==> config.mk <==
export PLATFORM = ihp-sg13g2
export DESIGN_NAME = ws2812_frame_ctrl
export DESIGN_NICKNAME = d
export VERILOG_FILES = /design/src/rtl/ws2812_frame_ctrl.sv
export SDC_FILE = /design/constraint.sdc
export NUM_CORES = 1
export LEC_CHECK = 0
export BUFFER_PORTS_ARGS = -buffer_cell sg13g2_buf_2
export CAP_MARGIN = 10
export CORE_MARGIN = 18
export CORE_UTILIZATION = 40
export DETAILED_ROUTE_END_ITERATION = 10
export HOLD_SLACK_MARGIN = 0.12
export PLACE_DENSITY = 0.65
export REMOVE_ABC_BUFFERS = 1
export SKIP_LAST_GASP = 1
export SLEW_MARGIN = 15
export SYNTH_ARGS = -nofsm -noshare
export SYNTH_HDL_FRONTEND = slang
export SYNTH_SLANG_ARGS = --single-unit
==> constraint.sdc <==
create_clock -name clk -period 3.65 [get_ports clk]
set_clock_uncertainty 0.05 [all_clocks]
set_input_delay 0.365 -clock clk [delete_from_list [all_inputs] [get_ports clk]]
set_output_delay 0.365 -clock clk [all_outputs]
set_load 0.01 [all_outputs]
==> src/rtl/ws2812_frame_ctrl.sv <==
// Frame-buffer controller for the WS2812 sender: two-requester write arbiter, shadow buffer,
// and a commit that swaps into the active buffer only inside the reset gap. Macro: WS2812_CTRL_BRIGHT_EN.
module ws2812_frame_ctrl #(
    parameter int unsigned DEPTH  = 24,
    parameter int unsigned WS_NUM = 7,
    parameter int unsigned CLKHZ  = 50_000_000,
    parameter int unsigned GAP_US = 100,
    parameter int unsigned RES_US = 500,
    localparam int unsigned ADDR_W = $clog2(WS_NUM)
) (
    input  logic                             clk,
    input  logic                             rst,
    input  logic [1:0]                       wr_valid,
    output logic [1:0]                       wr_ready,
    input  logic [2*ADDR_W-1:0]              wr_addr,
    input  logic [2*DEPTH-1:0]               wr_data,
    input  logic [1:0]                       commit_req,
    input  logic                             data_stream,
`ifdef WS2812_CTRL_BRIGHT_EN
    input  logic [7:0]                       bright,
`endif
    output logic [WS_NUM-1:0][DEPTH-1:0]     wscolor,
    output logic                             commit_done,
    output logic                             busy,
    output logic                             err_addr
);

    localparam int unsigned GAP_CYC = 32'((64'(GAP_US) * 64'(CLKHZ)) / 64'd1_000_000);
    localparam int unsigned RES_CYC = 32'((64'(RES_US) * 64'(CLKHZ)) / 64'd1_000_000);
    localparam int unsigned WIN_HI  = RES_CYC - 8;
    localparam int unsigned CNT_W   = $clog2(RES_CYC + 1);

    typedef enum logic [1:0] {
        IDLE     = 2'd0,
        WAIT_GAP = 2'd1,
        SWAP     = 2'd2
    } state_t;

    state_t                          state_q, state_d;
    logic [WS_NUM-1:0][DEPTH-1:0]    shadow_q;
    logic [WS_NUM-1:0][DEPTH-1:0]    active_q;
    logic [CNT_W-1:0]                cnt_q;
    logic                            gap_used_q;
    logic                            last_grant_q;
    logic                            commit_done_q;
    logic                            busy_q;
    logic                            err_addr_q;

    logic                            accept;
    logic                            sel;
    logic [ADDR_W-1:0]               sel_addr;
    logic [DEPTH-1:0]                sel_data;
    logic                            addr_ok;
    logic                            in_window;
    logic                            swap_go;

    // Round-robin grant; the requester not served last time wins a contention.
    always_comb begin
        wr_ready = 2'b00;
        if (state_q != SWAP) begin
            if (wr_valid == 2'b11) begin
                wr_ready = last_grant_q ? 2'b01 : 2'b10;
            end else begin
                wr_ready = wr_valid;
            end
        end
    end

    assign accept   = |(wr_valid & wr_ready);
    assign sel      = wr_ready[1];
    assign sel_addr = sel ? wr_addr[2*ADDR_W-1:ADDR_W] : wr_addr[ADDR_W-1:0];
    assign sel_data = sel ? wr_data[2*DEPTH-1:DEPTH] : wr_data[DEPTH-1:0];
    assign addr_ok  = 32'(sel_addr) < WS_NUM;

    // One swap per gap: gap_used blocks a re-pended commit until the line goes high again.
    assign in_window = (cnt_q >= CNT_W'(GAP_CYC)) && (cnt_q <= CNT_W'(WIN_HI)) && !gap_used_q;

    always_ff @(posedge clk) begin
        if (rst) begin
            state_q <= IDLE;
        end else begin
            state_q <= state_d;
        end
    end

    always_comb begin
        state_d = state_q;
        swap_go = 1'b0;
        case (state_q)
            IDLE: begin
                if (|commit_req) begin
                    state_d = WAIT_GAP;
                end
            end
            WAIT_GAP: begin
                if (in_window && !accept) begin
                    state_d = SWAP;
                    swap_go = 1'b1;
                end
            end
            SWAP: begin
                state_d = (|commit_req) ? WAIT_GAP : IDLE;
            end
            default: begin
                state_d = IDLE;
            end
        endcase
    end

    // Low-time counter on the sender output, saturating at the reset-gap length.
    always_ff @(posedge clk) begin
        if (rst) begin
            cnt_q      <= '0;
            gap_used_q <= 1'b0;
        end else begin
            if (data_stream) begin
                cnt_q <= '0;
            end else if (cnt_q < CNT_W'(RES_CYC)) begin
                cnt_q <= cnt_q + CNT_W'(1);
            end
            if (data_stream) begin
                gap_used_q <= 1'b0;
            end else if (swap_go) begin
                gap_used_q <= 1'b1;
            end
        end
    end

    always_ff @(posedge clk) begin
        if (rst) begin
            shadow_q      <= '0;
            active_q      <= '0;
            last_grant_q  <= 1'b1;
            commit_done_q <= 1'b0;
            busy_q        <= 1'b0;
            err_addr_q    <= 1'b0;
        end else begin
            if (accept) begin
                last_grant_q <= sel;
                if (addr_ok) begin
                    shadow_q[sel_addr] <= sel_data;
                end
            end
            if (swap_go) begin
                active_q <= shadow_q;
            end
            commit_done_q <= swap_go;
            busy_q        <= (state_d != IDLE);
            err_addr_q    <= accept && !addr_ok;
        end
    end

    assign commit_done = commit_done_q;
    assign busy        = busy_q;
    assign err_addr    = err_addr_q;

`ifdef WS2812_CTRL_BRIGHT_EN
    logic [WS_NUM-1:0][DEPTH-1:0] scaled_q;

    function automatic logic [7:0] scale_ch(input logic [7:0] ch, input logic [7:0] b);
        logic [15:0] prod;
        prod = 16'(ch) * (16'(b) + 16'd1);
        return 8'(prod >> 8);
    endfunction

    // Per-channel brightness scaling, registered; bright=255 passes colours through.
    always_ff @(posedge clk) begin
        if (rst) begin
            scaled_q <= '0;
        end else begin
            for (int l = 0; l < int'(WS_NUM); l++) begin
                for (int c = 0; c < int'(DEPTH / 8); c++) begin
                    scaled_q[l][c*8 +: 8] <= scale_ch(active_q[l][c*8 +: 8], bright);
                end
            end
        end
    end

    assign wscolor = scaled_q;
`else
    assign wscolor = active_q;
`endif

endmodule

==> results by group <==
Floorplan
  • Die width: ~320 um
  • Row cnt: 74
  • Die height: 317 um
  • Initial Util: between 40% and 50%
  • Core area: ~0.08 mm2
  • Total Die Area: 0.101 mm2
  • TAP cells: 0
  • I/O Pins: approximately 230

Clock tree
  • Cts repair resizes: 0
  • Worst skew pair latency: between 0.2 and 0.3 ns
  • Sink Count: roughly 360
  • CTS tree: done
  • Worst-case clock buffer depth: 3
  • TritonCTS Buffers: 54
  • Clock-pin slew on the worst setup and hold paths: approximately 0.030 ns
  • Htree depth: 3
  • Hold_buf cts: 0
  • Root Driver: buf_16
  • Post-CTS Setup Bufs: 0

Timing
  • Final Setup Violations: 0
  • Achievable frequency: approximately 0.45 GHz
  • Minimum clock period: about 2.2 ns
  • Max-Slew Margin vs Limit: 86.7%
  • RSZ-0062 raised after global routing: no
  • Number of max-fanout violations in the final report: 0
  • Slew at the pin closest to its max-slew limit: around 0.33 ns
  • Slew Viols, Final: 0
  • Final period utilization: between 60% and 70%
  • Final hold violations: 0

Logic synthesis
  • Yosys warns: 1
  • Synthesis-stage register bit count: about 360
  • Post-Syn Area: 0.0317 mm2
  • Sequential fraction of the synthesis area: 55.2%
  • Synthesized instance count: 1711
  • Mean Syn Cell Area: around 19 um2
  • Netlist cell types: 36

Final layout
  • Final net count: between 2000 and 2500
  • Layout cell share with drive strength beyond 1: 12.8%
  • Non-filler cells, final: between 2000 and 2500
  • Most frequent cells in the layout: dfrbpq_1 (357), tiehi (357), nor2_1 (356)
  • ANT cells: 0
  • Area Growth Syn to Fin: 20.7%

Worst setup path
  • Crit Reg-Reg Endpoint: wscolor[63]
  • Data required, critical path: between 3 and 4 ns
  • Worst Setup Start Kind: flop
  • Master of the slowest instance on the critical path: buf_1
  • Critical-path cell list: nand2b_2, nand3_1, buf_1, buf_1, buf_1, inv_1, buf_2
  • Most common cell on crit path: buf_1
  • Flop-to-flop setup slack: 1.49 ns
  • Setup crit end: wr_ready[1]
  • Critical R2R Launch: cnt_q[8]
  • CP endpoint kind: output port
  • Worst Path Max Fanout: 8
  • Critical setup path kind: flop to output port
  • Crit path arrival time: roughly 1.8 ns
  • Worst Setup SP: state_q[0]
  • Critical Path Max Stage Delay: approximately 0.33 ns
  • R2R depth: 8

Route
  • Wire length per cell: roughly 27 um
  • TritonRoute pass-1 iters: 4
  • Final WL: 63.7 mm
  • WL Metal2: ~35 mm
  • Via density per instance: 5.37
  • Final ANT Viol Nets: 0
  • Vias: roughly 13000
  • Metal4 WL: 1.22 mm
  • Metal3 wire length: 27.2 mm
  • DRC: 0
  • Initial DRC count: slightly below 500

Global routing
  • First-pass GRT wire length: 97.4 mm
  • Initial antenna violation count: 0
  • Pin count of the biggest net entering global routing: 9
  • Number of global-route vias before repair: 13300
  • All-Layer GR Usage: 8.20%
  • Congestion Overflow GR: 0

Status
  • Run status: finished, final reports clean

Placed design
  • Port bufs: ~230
  • Placed insts: around 2300
  • Last weighted congestion value of the routability-driven placer: just over 0.5
  • HPWL Detailed: roughly 50 mm

Min path
  • HP Class: flop to flop

Power and ir drop
  • P per Cell Area: 245 mW/mm2
  • Design Power: about 0.0094 W
  • Leakage dissipation: about 2700 nW
  • VDD IR max: 2.89 mV

Flow run
  • Total of max-cap violations: 0
-- cells in the mapped netlist --
| cell type | count | area [um2] |
|---|---|---|
| nor2b_2 | 2 | 25.4 |
| or2_2 | 1 | 10.9 |
| nor3_2 | 1 | 16.3 |
| a21oi_1 | 4 | 36.3 |
| and2_1 | 4 | 36.3 |
| inv_1 | 7 | 38.1 |
| dfrbpq_1 | 357 | 17500 |
| a221oi_1 | 1 | 14.5 |
| nor2_2 | 1 | 10.9 |
| nor4_2 | 2 | 43.5 |
| nor3_1 | 177 | 1610 |
| a21oi_2 | 1 | 14.5 |
| or2_1 | 5 | 45.4 |
| nor2b_1 | 343 | 3110 |
| nand2_1 | 10 | 72.6 |
| nor4_1 | 11 | 120 |
| tiehi | 1 | 7.26 |
| buf_4 | 4 | 58.1 |
| buf_2 | 50 | 454 |
| buf_1 | 87 | 631 |
| nand3b_1 | 2 | 25.4 |
| mux2_1 | 205 | 3720 |
| and4_1 | 8 | 116 |
| o21ai_1 | 1 | 9.07 |
| or4_1 | 3 | 43.5 |
| xnor2_1 | 13 | 189 |
| nand3_1 | 8 | 72.6 |
| a22oi_1 | 1 | 10.8 |
| a21o_1 | 3 | 38.1 |
| and3_1 | 4 | 50.8 |
| buf_8 | 8 | 189 |
| buf_16 | 14 | 635 |
| nor2_1 | 356 | 2580 |
| nand2b_1 | 8 | 72.6 |
| nand2b_2 | 1 | 14.5 |
| nand4_1 | 7 | 76.2 |
-- layer usage --
metal	share of wire (%)	vias up	track usage (%)
Metal1	-	6828	-
Metal2	55	5719	21.1
Metal3	43	152	12.6
Metal4	1.9	2	0.0589
Metal5	0.014	-	0
-- cells by family after synthesis --
group	share of synthesized area (%)
other cells	0.0229
xor+xnor	0.596
buf+inv	6.33
flops	55.2
simple gates	25.7
mux	11.7
compound gates	0.389
-- cell type report --
| type | instances | area [um2] |
|---|---|---|
| clock buffer | 58 | 2610 |
| fill | 4499 | 40300 |
| inverter | 7 | 38.1 |
| multi-input combinational | 1183 | 12200 |
| sequential | 357 | 17500 |
| tie | 357 | 2590 |
| timing repair buffer | 402 | 3350 |
-- state kept, by name (all words and copies together), names as in the netlist --
register / cells
shadow_q: 168
wscolor: 168
cnt_q: 15
state_q: 2
busy: 1
err_addr: 1
gap_used_q: 1
last_grant_q: 1
-- how the worst min path moves through the flow --
stage	startpoint	endpoint	slack, ns	cells past startpoint
3_5_place_dp	shadow_q[161]	shadow_q[161]	0.25	2
3_3_place_gp	shadow_q[110]	shadow_q[110]	0.25	2
5_1_grt	shadow_q[74]	shadow_q[74]	0.27	2
4_1_cts	shadow_q[161]	shadow_q[161]	0.26	2
2_1_floorplan	shadow_q[0]	shadow_q[0]	0.24	2
6_report	shadow_q[115]	shadow_q[115]	0.26	2
-- metrics by stage --
step	setup slack, ns	TNS, ns	cell area, um2	hold slack, ns	utilization, %
finish	1.41	0	38300	0.259	48.7
global route	1.20	0	38300	0.271	48.7
CTS	1.33	0	38300	0.260	48.7
detailed placement	1.37	0	35600	0.253	45.4
global placement	1.45	0	35600	0.250	45.4
floorplan	-0.260	-43.62	32300	0.237	-
-- power breakdown --
| group | switching (W) | internal [W] |
|---|---|---|
| clock | 0.00117 | 0.00229 |
| sequential | 0.0000421 | 0.00544 |
| combinational | 0.000274 | 0.000162 |
-- worst max-delay path: cells and delay by family, from the launching register on --
kind	cells	cell delay (ns)
buf+inv	5	1.00
flops	1	0.20
simple gates	2	0.34
No activity file was read; power rests on OpenSTA's default activity.
